`src/rtl/if_fetch_queue_if.sv`:
```
// Fetch->decode queue handshake bundle: fetch-side push, decode-side pop, flush.
interface if_fetch_queue_if #(
  parameter int PTR_W = 2
);
  logic             flush;
  logic             in_valid;
  logic [31:0]      in_pc;
  logic [31:0]      in_instr;
  logic             in_ready;
  logic             out_valid;
  logic [31:0]      out_pc;
  logic [31:0]      out_instr;
  logic             out_ready;
  logic [PTR_W:0]   count;

  // Queue side
  modport slave (
    input  flush, in_valid, in_pc, in_instr, out_ready,
    output in_ready, out_valid, out_pc, out_instr, count
  );

  // Pipeline side (fetch/decode/EXE)
  modport master (
    output flush, in_valid, in_pc, in_instr, out_ready,
    input  in_ready, out_valid, out_pc, out_instr, count
  );
endinterface

```
`src/rtl/if_fetch_queue.sv`:
```
// Decoupling FIFO between fetch and decode. Holds {PC, instr} pairs in order,
// freezes fetch only when full, and drops everything on a taken branch.
module if_fetch_queue #(
  parameter int DEPTH = 4,  // power of two, >= 2
  parameter int PTR_W = 2   // log2(DEPTH)
) (
  input  logic             clk,
  input  logic             rst,   // async, active-low
  if_fetch_queue_if.slave  q
);
  typedef struct packed {
    logic [31:0] pc;
    logic [31:0] instr;
  } entry_t;

  localparam logic [PTR_W:0] FULL_CNT = (PTR_W+1)'(DEPTH);

  entry_t [DEPTH-1:0] mem_q, mem_d;
  logic [PTR_W-1:0]   wr_ptr_q, wr_ptr_d;
  logic [PTR_W-1:0]   rd_ptr_q, rd_ptr_d;
  logic [PTR_W:0]     cnt_q, cnt_d;
  logic               push, pop;
  entry_t             head;

  // Flush wins over both handshakes so wrong-path data never lands.
  assign push = q.in_valid  & q.in_ready  & ~q.flush;
  assign pop  = q.out_valid & q.out_ready & ~q.flush;

  // Outputs come from registered state only: no same-cycle bypass.
  assign head        = mem_q[rd_ptr_q];
  assign q.in_ready  = (cnt_q != FULL_CNT);
  assign q.out_valid = (cnt_q != '0);
  assign q.out_pc    = q.out_valid ? head.pc    : 32'd0;  // 0 doubles as NOP
  assign q.out_instr = q.out_valid ? head.instr : 32'd0;
  assign q.count     = cnt_q;

  // Next-state: pointers wrap naturally at PTR_W bits.
  always_comb begin
    mem_d    = mem_q;
    wr_ptr_d = wr_ptr_q;
    rd_ptr_d = rd_ptr_q;
    cnt_d    = cnt_q;
    if (q.flush) begin
      // Storage is left as-is; it is unreachable once cnt is zero.
      wr_ptr_d = '0;
      rd_ptr_d = '0;
      cnt_d    = '0;
    end else begin
      if (push) begin
        mem_d[wr_ptr_q] = '{pc: q.in_pc, instr: q.in_instr};
        wr_ptr_d        = wr_ptr_q + 1'b1;
      end
      if (pop)
        rd_ptr_d = rd_ptr_q + 1'b1;
      case ({push, pop})
        2'b10:   cnt_d = cnt_q + 1'b1;
        2'b01:   cnt_d = cnt_q - 1'b1;
        default: cnt_d = cnt_q;
      endcase
    end
  end

  // State registers; reset clears storage too so the head reads 0 after reset.
  always_ff @(posedge clk or negedge rst) begin
    if (!rst) begin
      mem_q    <= '0;
      wr_ptr_q <= '0;
      rd_ptr_q <= '0;
      cnt_q    <= '0;
    end else begin
      mem_q    <= mem_d;
      wr_ptr_q <= wr_ptr_d;
      rd_ptr_q <= rd_ptr_d;
      cnt_q    <= cnt_d;
    end
  end
endmodule

```
`src/flat_wrapper.sv`:
```
// flat-port wrapper written by rule: the top's interface ports become plain ports
module if_fetch_queue_flat 
#(
  parameter int DEPTH = 4,                       
  parameter int PTR_W = 2                 
)
  (clk, rst, q_flush, q_in_valid, q_in_pc, q_in_instr, q_out_ready, q_in_ready, q_out_valid, q_out_pc, q_out_instr, q_count);
  if_fetch_queue_if #(.PTR_W(PTR_W)) q_i ();
  input  logic clk;
  input  logic rst;
  input wire logic [$bits(q_i.flush)-1:0] q_flush;
  input wire logic [$bits(q_i.in_valid)-1:0] q_in_valid;
  input wire logic [$bits(q_i.in_pc)-1:0] q_in_pc;
  input wire logic [$bits(q_i.in_instr)-1:0] q_in_instr;
  input wire logic [$bits(q_i.out_ready)-1:0] q_out_ready;
  output wire logic [$bits(q_i.in_ready)-1:0] q_in_ready;
  output wire logic [$bits(q_i.out_valid)-1:0] q_out_valid;
  output wire logic [$bits(q_i.out_pc)-1:0] q_out_pc;
  output wire logic [$bits(q_i.out_instr)-1:0] q_out_instr;
  output wire logic [$bits(q_i.count)-1:0] q_count;
  assign q_i.flush = q_flush;
  assign q_i.in_valid = q_in_valid;
  assign q_i.in_pc = q_in_pc;
  assign q_i.in_instr = q_in_instr;
  assign q_i.out_ready = q_out_ready;
  assign q_in_ready = q_i.in_ready;
  assign q_out_valid = q_i.out_valid;
  assign q_out_pc = q_i.out_pc;
  assign q_out_instr = q_i.out_instr;
  assign q_count = q_i.count;
  if_fetch_queue #(.DEPTH(DEPTH), .PTR_W(PTR_W)) u_core (.clk(clk), .rst(rst), .q(q_i));
endmodule
```
`config.mk`:
```
export PLATFORM = ihp-sg13g2
export DESIGN_NAME = if_fetch_queue_flat
export DESIGN_NICKNAME = d
export VERILOG_FILES = /design/src/rtl/if_fetch_queue_if.sv /design/src/rtl/if_fetch_queue.sv /design/src/flat_wrapper.sv
export SDC_FILE = /design/constraint.sdc
export NUM_CORES = 1
export LEC_CHECK = 0
export BUFFER_PORTS_ARGS = -buffer_cell sg13g2_buf_4
export CAP_MARGIN = 40
export CORE_MARGIN = 24
export CORE_UTILIZATION = 60
export DETAILED_ROUTE_END_ITERATION = 8
export GPL_ROUTABILITY_DRIVEN = 0
export PLACE_DENSITY = 0.84
export SYNTH_ARGS = -nofsm -noshare
export SYNTH_HDL_FRONTEND = slang
export SYNTH_SLANG_ARGS = --single-unit
```
`constraint.sdc`:
```
create_clock -name clk -period 2.95 [get_ports clk]
set_input_delay 0.295 -clock clk [delete_from_list [all_inputs] [get_ports clk]]
set_output_delay 0.295 -clock clk [all_outputs]
set_load 0.03 [all_outputs]
```
==> results of run 1 <==
-- area by class of cell --
| type | count | area, um^2 |
|---|---|---|
| clock buffer | 49 | 2030 |
| timing repair buffer | 251 | 2830 |
| sequential | 263 | 12900 |
| clock inverter | 1 | 5.44 |
| multi-input combinational | 422 | 8070 |
| fill | 1375 | 10600 |
| inverter | 5 | 32.7 |
-- power by group --
group	internal, mW	total (mW)	switching [mW]
clock network	2.19	3.23	1.05
logic	0.938	1.50	0.559
registers	6.10	6.44	0.342
total	9.22	11.2	1.95
-- placed cells by master (no fill, tap or decap), types with 2 or more instances in the layout --
cell / count
inv_1: 5
o21ai_1: 3
buf_16: 40
and4_1: 2
buf_1: 107
nor2_2: 2
xor2_1: 2
a21oi_1: 4
nor4_1: 3
dfrbpq_1: 263
buf_8: 9
nor2_1: 3
nand4_1: 3
and2_1: 66
buf_4: 137
mux2_2: 6
buf_2: 7
or3_1: 2
mux2_1: 250
nor2b_1: 3
mux4_1: 64
nand2b_1: 2
-- layer usage --
layer | wire [um] | global-route usage [%] | up-vias
Metal4 | 935 | 0.0747 | 2
Metal3 | 16900 | 13.6 | 86
Metal1 | - | - | 3506
Metal5 | 7 | 0 | -
Metal2 | 21100 | 22.5 | 3446
-- state kept, by name, indices dropped and copies added, names as in the netlist --
name / flops
u_core.q.count: 3
u_core.rd_ptr_q: 2
u_core.wr_ptr_q: 2
u_core.mem_q: 256
-- path summary, 6_finish.rpt --
path / startpoint / endpoint / cells past startpoint / slack (ns)
worst max register to register: u_core.q.count[1] / u_core.mem_q[128] / 7 / 1.11
max in group asynchronous: rst / u_core.mem_q[238] / 5 / 1.75
min in group asynchronous: rst / u_core.mem_q[202] / 1 / 0.21
worst min-delay path: q_flush / u_core.q.count[1] / 2 / 0.16
worst min register to register: u_core.mem_q[119] / u_core.mem_q[119] / 1 / 0.31
worst max-delay path: u_core.q.count[1] / q_out_instr[26] / 7 / 0.95
-- logic make-up after synthesis --
logic type,count (synthesis),synth area share (%)
simple gates,91,3.83
compound gates,8,0.349
buf+inv,61,6.35
mux,320,31.7
flops,263,57.6
xor+xnor,3,0.195
-- per-stage QoR --
stage	area (um^2)	setup WS [ns]
finish	25800	0.951
global route	25800	0.756
CTS	25800	0.895
detailed placement	23800	1.14
global placement	23800	1.19
floorplan	22400	1.67
-- worst max-delay path: stages, from the launching register on --
cell and delay (ns):
dfrbpq_1 0.18, buf_1 0.16, or3_1 0.20, buf_1 0.20, buf_1 0.21, buf_1 0.20, and2_1 0.13, buf_4 0.11
==> flow_summary.ini, run 1 <==
[clock_network]
clk_latency_ns = 0.30
cts.clk_slew.worst_paths_ns = 0.03
root_buffer = buf_8
cts.repair.resized = 0
cts_num_sinks = 263
cts_buffer_depth = 3
cts_inserted_buffers = 42
postCtsSetupBuffers = 0
cts_tree = built
htree_levels = 3
postCtsHoldBufs = 0

[die]
core_area_um2 = 36500
pin_count = 138
start_util_pct = 61.4
dieHeight_um = 241
n_tap_cell = 0
dieWidth_um = 241
die_area_um2 = 58100
std_cell_rows = 50

[route]
drt.antenna.violating_nets = 0
drt-vias-per-instance = 7.10
drc = 0
drt_iter0_drc = 320
finalWirelength_mm = 39.0
avgRoutedWirePerCell_um = 39.3
vias = 7040
drt_pass1_iterations = 4

[synth]
synth_top_area_cell = dfrbpq_1
syn_inst = 746
yosysMostFrequentCell = dfrbpq_1
synth_seq_cells = 263
synth_top_area_share_pct = 57.6
synth_commonest_cells = dfrbpq_1, mux2_1, and2_1
yosys_warnings = 1
postSynthAreaPerCell_um2 = 30.0
synth_cell_types = 30
synthesis.nets = 815
ys_seq_area_share_pct = 57.6
yosys-top-cells-area = dfrbpq_1, mux2_1, mux4_1, buf_16, and2_1
synthesis.area_um2 = 22400
synthFlopType = dfrbpq_1

[timing]
period_needed_ns = 2.00
setup_viol_count_final = 0
clock.fmax_mhz = 500
finalSetupTns_ns = 0
fin_hold_ws_ns = 0.158
drv_fanout = 0
slew_viol_final = 0
slew_headroom_pct = 79.9
finalHoldViolCount = 0
skew_ns = 0.00768
worstMarginPinSlew_ns = 0.505
rsz0062_at_grt = no
period_share_pct = 67.8

[cells_and_area]
final_util_pct = 70.9
layout.cells.non_filler = 991
areaGrowthSynthToFinish_pct = 15.5
drive_gt1_share_pct = 20.5
diodes = 0
fin_nets = 1054

[grt]
grt_max_degree = 9
overflow = 0
grt_pass1_vias = 7887
grtUsageTotal_pct = 8.82
antenna_found_initial = 0
grt_pass1_wl_mm = 59.7

[place]
place_inst = 941
port_buffers = 137
place_hpwl_mm = 29.4

[critical_path]
required_ns = 2.65
crit_type = register to primary output
cp.arrival_ns = 1.70
worstPathMaxFanout = 8
cp-start-kind = register
cp-end-kind = primary output

[hold_path]
hold_class = primary input to register

[job]
cap_violations = 0

[power_and_ir_drop]
vdd_drop_max_mv = 3.64
p_leak_nw = 915
p_per_area_nw_per_um2 = 432
p_total_mw = 11.2

[status]
outcome = finished, final reports clean
(Power assumes the default switching activity.)
==> inputs of run 2 (changes only) <==
--- a/config.mk
+++ b/config.mk
@@ -8,10 +8,10 @@
 export BUFFER_PORTS_ARGS = -buffer_cell sg13g2_buf_4
 export CAP_MARGIN = 40
 export CORE_MARGIN = 24
-export CORE_UTILIZATION = 60
+export CORE_UTILIZATION = 53
 export DETAILED_ROUTE_END_ITERATION = 8
 export GPL_ROUTABILITY_DRIVEN = 0
-export PLACE_DENSITY = 0.84
+export PLACE_DENSITY = 0.78
 export SYNTH_ARGS = -nofsm -noshare
 export SYNTH_HDL_FRONTEND = slang
 export SYNTH_SLANG_ARGS = --single-unit
==> constraint.sdc (replaced) <==
create_clock -name clk -period 1.8 [get_ports clk]
set_input_delay 0.18 -clock clk [delete_from_list [all_inputs] [get_ports clk]]
set_output_delay 0.18 -clock clk [all_outputs]
set_load 0.03 [all_outputs]
==> run 2 against run 1 <==
Compared with the run above:
- wire length is 2.6% lower
- register-to-register slack worse by 0.70 ns
- sequential cell count stayed put
- critical path type unchanged
- largest cell class unchanged
==> flow_summary.ini, run 2 (synthesis results as in run 1) <==
[timing]
drv_fanout = 0
finalHoldViolCount = 0
period_share_pct = 90.6
period_needed_ns = 1.63
setup_viol_count_final = 0
slew_viol_final = 0
skew_ns = 0.0114
rsz0062_at_grt = no
finalSetupTns_ns = 0
clock.fmax_mhz = 613
worstMarginPinSlew_ns = 0.288
slew_headroom_pct = 88.5

[critical_path]
cp-end-kind = primary output
crit_type = register to primary output
cp.arrival_ns = 1.45
reg2regPathDepth = 6
required_ns = 1.62
worstPathMaxFanout = 8
cp-start-kind = register

[die]
std_cell_rows = 53
die_area_um2 = 64200
start_util_pct = 54.4
core_area_um2 = 41200
pin_count = 138
dieHeight_um = 253
n_tap_cell = 0
dieWidth_um = 253

[clock_network]
htree_levels = 3
cts.clk_slew.worst_paths_ns = 0.03
cts.repair.resized = 0
cts_num_sinks = 263
cts_buffer_depth = 3
postCtsSetupBuffers = 0
postCtsHoldBufs = 0
cts_tree = built
clk_latency_ns = 0.30
cts_inserted_buffers = 42
root_buffer = buf_8

[hold_path]
hold_class = primary input to register
hold-path-cell-count = 2

[route]
avgRoutedWirePerCell_um = 37.6
drc = 0
drt.antenna.violating_nets = 0
vias = 6775
finalWirelength_mm = 38.0
drt-vias-per-instance = 6.71
drt_pass1_iterations = 4
drt_iter0_drc = 272

[place]
port_buffers = 137
place_hpwl_mm = 28.8
place_inst = 960

[grt]
grt_pass1_vias = 7875
grtUsageTotal_pct = 7.73
grt_max_degree = 9
overflow = 0
antenna_found_initial = 0
grt_pass1_wl_mm = 58.0

[power_and_ir_drop]
power_frac_comb_pct = 13.3
switching_share_pct = 17.2
vdd_drop_max_mv = 9.80
p_leak_nw = 1180
p_per_area_nw_per_um2 = 700
seqPwrFrac_pct = 57.6
p_clk_share_pct = 29.0
power.internal_mw = 15.1
p_sw_mw = 3.14

[cells_and_area]
mostFrequentLayoutCell = dfrbpq_1
regMostFlops = u_core.mem_q
drive_gt1_share_pct = 21.7
diodes = 0
mostFrequentLayoutCells = dfrbpq_1, mux2_1, buf_4
fin_nets = 1073
layout.cells.non_filler = 1010
largest_reg_flops = 256
areaGrowthSynthToFinish_pct = 16.6

[status]
outcome = finished, final reports clean

[job]
cap_violations = 0
[run 2: changes by cell type in the layout (fill, tap and decap cells not counted)]
cell   previous run  this run
or3_1             2         1
buf_4           137       141
buf_2             7        14
buf_1           107       111
or3_2             0         1
buf_8             9        13
[run 2: worst max-delay path, stage by stage (launching register included)]
cell and delay [ns]:
dfrbpq_1 0.32, buf_8 0.15, buf_2 0.20, mux4_1 0.30
and2_1 0.09, buf_4 0.09
[run 2: path summary, 6_finish.rpt]
path                                         start                end  slack, ns
worst max-delay path            u_core.rd_ptr_q[0]     q_out_instr[4]       0.17
worst min-delay path                       q_flush  u_core.q.count[1]       0.04
worst max register to register   u_core.q.count[0]  u_core.mem_q[216]       0.41
worst min register to register   u_core.mem_q[154]  u_core.mem_q[154]       0.31
max in group asynchronous                      rst   u_core.mem_q[88]       1.06
min in group asynchronous                      rst  u_core.mem_q[189]       0.26
[run 2: area by class of cell]
cell class	instances	area (um^2)
Clock buffer	49	2030
Clock inverter	1	5.44
Fill cell	1804	15100
Inverter	5	32.7
Multi-Input combinational cell	422	8070
Sequential cell	263	12900
Timing Repair Buffer	270	3070
[run 2: routing by layer]
layer / GRT usage [%] / vias up / routed length (um)
Metal1: - / 3542 / -
Metal2: 18.7 / 3193 / 20100
Metal3: 12.8 / 40 / 17600
Metal4: 0 / 0 / 360
Metal5: 0 / - / 0
[run 2: through the flow]
stage	hold slack [ns]	utilization [%]	area [um^2]	total power, mW	setup WS [ns]
CTS	0.0221	63.4	26100	18.4	0.0373
detailed placement	0.309	58.5	24100	13.0	0.382
global route	0.0257	63.4	26100	18.8	0.0350
floorplan	0.277	-	22400	12.2	0.595
global placement	0.308	58.5	24100	13.0	0.387
finish	0.0431	63.4	26100	18.3	0.168
[run 2: power by group through the flow]
| stage | registers, mW | clock network [mW] | logic [mW] |
|---|---|---|---|
| 2_1_floorplan | 10.4 | 0 | 1.80 |
| 5_1_grt | 10.7 | 5.54 | 2.63 |
| 3_3_place_gp | 10.6 | 0 | 2.40 |
| 3_5_place_dp | 10.6 | 0 | 2.44 |
| 4_1_cts | 10.5 | 5.35 | 2.47 |
| 6_report | 10.5 | 5.30 | 2.44 |
==> inputs of run 3 (changes only) <==
--- a/config.mk
+++ b/config.mk
@@ -5,6 +5,7 @@
 export SDC_FILE = /design/constraint.sdc
 export NUM_CORES = 1
 export LEC_CHECK = 0
+export ABC_AREA = 1
 export BUFFER_PORTS_ARGS = -buffer_cell sg13g2_buf_4
 export CAP_MARGIN = 40
 export CORE_MARGIN = 24
==> run 3 against run 2 <==
Compared with the run above:
- final cell count grew 75%
- combinational power grew 130%
- critical endpoint is now q_out_instr[14]
- highest routed layer is now Metal5
- maximum frequency shrank 2.8%
==> flow_summary.ini, run 3 <==
[status]
outcome = finished, final reports clean

[route]
drt-vias-per-instance = 6.19
drc = 0
vias = 10900
finalWirelength_mm = 46.6
drt_iter0_drc = 612
avgRoutedWirePerCell_um = 26.4
drt_pass1_iterations = 4
drt.antenna.violating_nets = 0

[hold_path]
hp-start = q_flush
hold_class = primary input to register

[cells_and_area]
mostFrequentLayoutCell = o21ai_1
drive_gt1_share_pct = 12.9
areaGrowthSynthToFinish_pct = 18.1
seq_area_um2 = 12900
largest_reg_flops = 256
fillers = 2124
multi_input_area_um2 = 8010
regMostFlops = u_core.mem_q
diodes = 0
mostFrequentLayoutCells = o21ai_1, nand2_1, dfrbpq_1
fin_nets = 1826

[synth]
ys_seq_area_share_pct = 55.2
yosys-top-cells-area = dfrbpq_1, o21ai_1, nand2_1, buf_8, a21oi_1
syn_inst = 1446
synthesis.area_um2 = 23300
synth_commonest_cells = o21ai_1, nand2_1, dfrbpq_1
synth_seq_cells = 263
postSynthAreaPerCell_um2 = 16.1
yosys_warnings = 1
synth_top_area_share_pct = 55.2
synthesis.nets = 1515
synth_cell_types = 19
yosysMostFrequentCell = o21ai_1
synth_top_area_cell = dfrbpq_1
synthFlopType = dfrbpq_1

[clock_network]
cts_buffer_depth = 3
htree_levels = 3
clk_latency_ns = 0.30
cts_inserted_buffers = 42
cts.clk_slew.worst_paths_ns = 0.02
root_buffer = buf_8
cts_tree = built
cts_num_sinks = 263

[grt]
grt_pass1_vias = 11200
antenna_found_initial = 0
grt_pass1_wl_mm = 73.5
overflow = 0
grtUsageTotal_pct = 9.20
grt_max_degree = 9

[critical_path]
crit_chain = inv_2 > buf_1 > buf_1 > a21oi_1 > o21ai_1 > a21oi_1 > buf_4
crit_slowest_cell = dfrbpq_1
reg2reg_from = u_core.q.count[0]
cp-end-kind = primary output
required_ns = 1.62
crit_type = register to primary output
cp.arrival_ns = 1.50
cp-start-kind = register
cp_slowest_stage_delay_ns = 0.21
worstPathMaxFanout = 8
crit_start = u_core.rd_ptr_q[1]

[place]
place_hpwl_mm = 35.5
port_buffers = 137

[die]
n_tap_cell = 0
start_util_pct = 54.5
pin_count = 138
die_area_um2 = 66500
dieHeight_um = 258
dieWidth_um = 258
core_area_um2 = 42800
std_cell_rows = 54

[power_and_ir_drop]
p_leak_nw = 1150
vdd_drop_max_mv = 11.7
p_per_area_nw_per_um2 = 810
p_total_mw = 22.3

[timing]
finalHoldViolCount = 0
setup_viol_count_final = 0
drv_fanout = 0
slew_headroom_pct = 88.6
clock.fmax_mhz = 596
period_share_pct = 93.2
fin_hold_ws_ns = 0.0669
skew_ns = 0.00498
period_needed_ns = 1.68
worstMarginPinSlew_ns = 0.285
slew_viol_final = 0

[job]
cap_violations = 0
==> run 3: cell count changes after synthesis, sizes merged, moves of 53 or more <==
cell,change
a21oi,+128
nand2,+270
nand3,+72
and2,-66
buf,+53
mux2,-256
inv,+134
mux4,-64
o21ai,+320
nand2b,+126
==> run 3: path summary, 6_finish.rpt <==
kind | slack [ns] | endpoint | cells past startpoint
worst min register to register | 0.28 | u_core.mem_q[45] | 2
worst max register to register | 0.26 | u_core.mem_q[229] | 9
worst max-delay path | 0.12 | q_out_instr[14] | 7
worst min-delay path | 0.07 | u_core.rd_ptr_q[0] | 2
max in group asynchronous | 1.00 | u_core.mem_q[174] | 4
min in group asynchronous | 0.23 | u_core.mem_q[111] | 2
==> run 3: routing by layer <==
| metal | wire (um) | global-route usage (%) | vias to the layer above | part of all wire, % |
|---|---|---|---|---|
| Metal1 | - | - | 5555 | - |
| Metal2 | 24300 | 22.3 | 5151 | 52 |
| Metal3 | 21300 | 15.2 | 195 | 46 |
| Metal4 | 982 | 0 | 4 | 2.1 |
| Metal5 | 34 | 0 | - | 0.073 |
==> run 3: final cells by class <==
cell class / count / share of cell area, %
clock buffers: 49 / 7.35
clock inverters: 1 / 0.0197
inverters: 139 / 2.76
multi-input cells: 935 / 29.0
flip-flops and latches: 263 / 46.7
repair buffers: 376 / 14.1
==> run 3: kinds of logic (layout without fill, tap and decap cells) <==
| family | after synthesis | after routing | share of synthesized area (%) |
|---|---|---|---|
| XOR/XNOR | 1 | 1 | 0.0622 |
| buffers and inverters | 248 | 565 | 10.5 |
| flip-flops | 263 | 263 | 55.2 |
| AND/OR/NAND/NOR | 479 | 479 | 16.5 |
| AO/OA/AOI/OAI | 455 | 455 | 17.7 |
==> run 3: timing repair <==
item	in CTS	in global routing
resized for setup	1	6
setup endpoints to repair	1	30
hold buffers	0	0
setup buffers	0	0
==> run 3: power by group <==
part | switching, mW | internal, mW
Combinational | 3.24 | 2.38
Sequential | 0.688 | 10.7
Clock | 1.73 | 3.58
==> run 3: through the flow <==
step / std cells / setup slack, ns / utilization [%] / setup TNS [ns] / instance area (um^2)
global placement: 1711 / 0.350 / 59.6 / 0 / 25500
CTS: 1763 / 0.0654 / 64.4 / 0 / 27600
finish: 1763 / 0.122 / 64.4 / 0 / 27600
global route: 1763 / -0.00417 / 64.4 / -0.00417 / 27600
detailed placement: 1713 / 0.259 / 59.6 / 0 / 25500
floorplan: 1446 / 0.585 / - / 0 / 23300
==> run 3: critical path: cells and delay by family (launching register included) <==
kind / cells / cell delay [ns]
buffers and inverters: 4 / 0.65
AO/OA/AOI/OAI: 3 / 0.34
flip-flops: 1 / 0.21
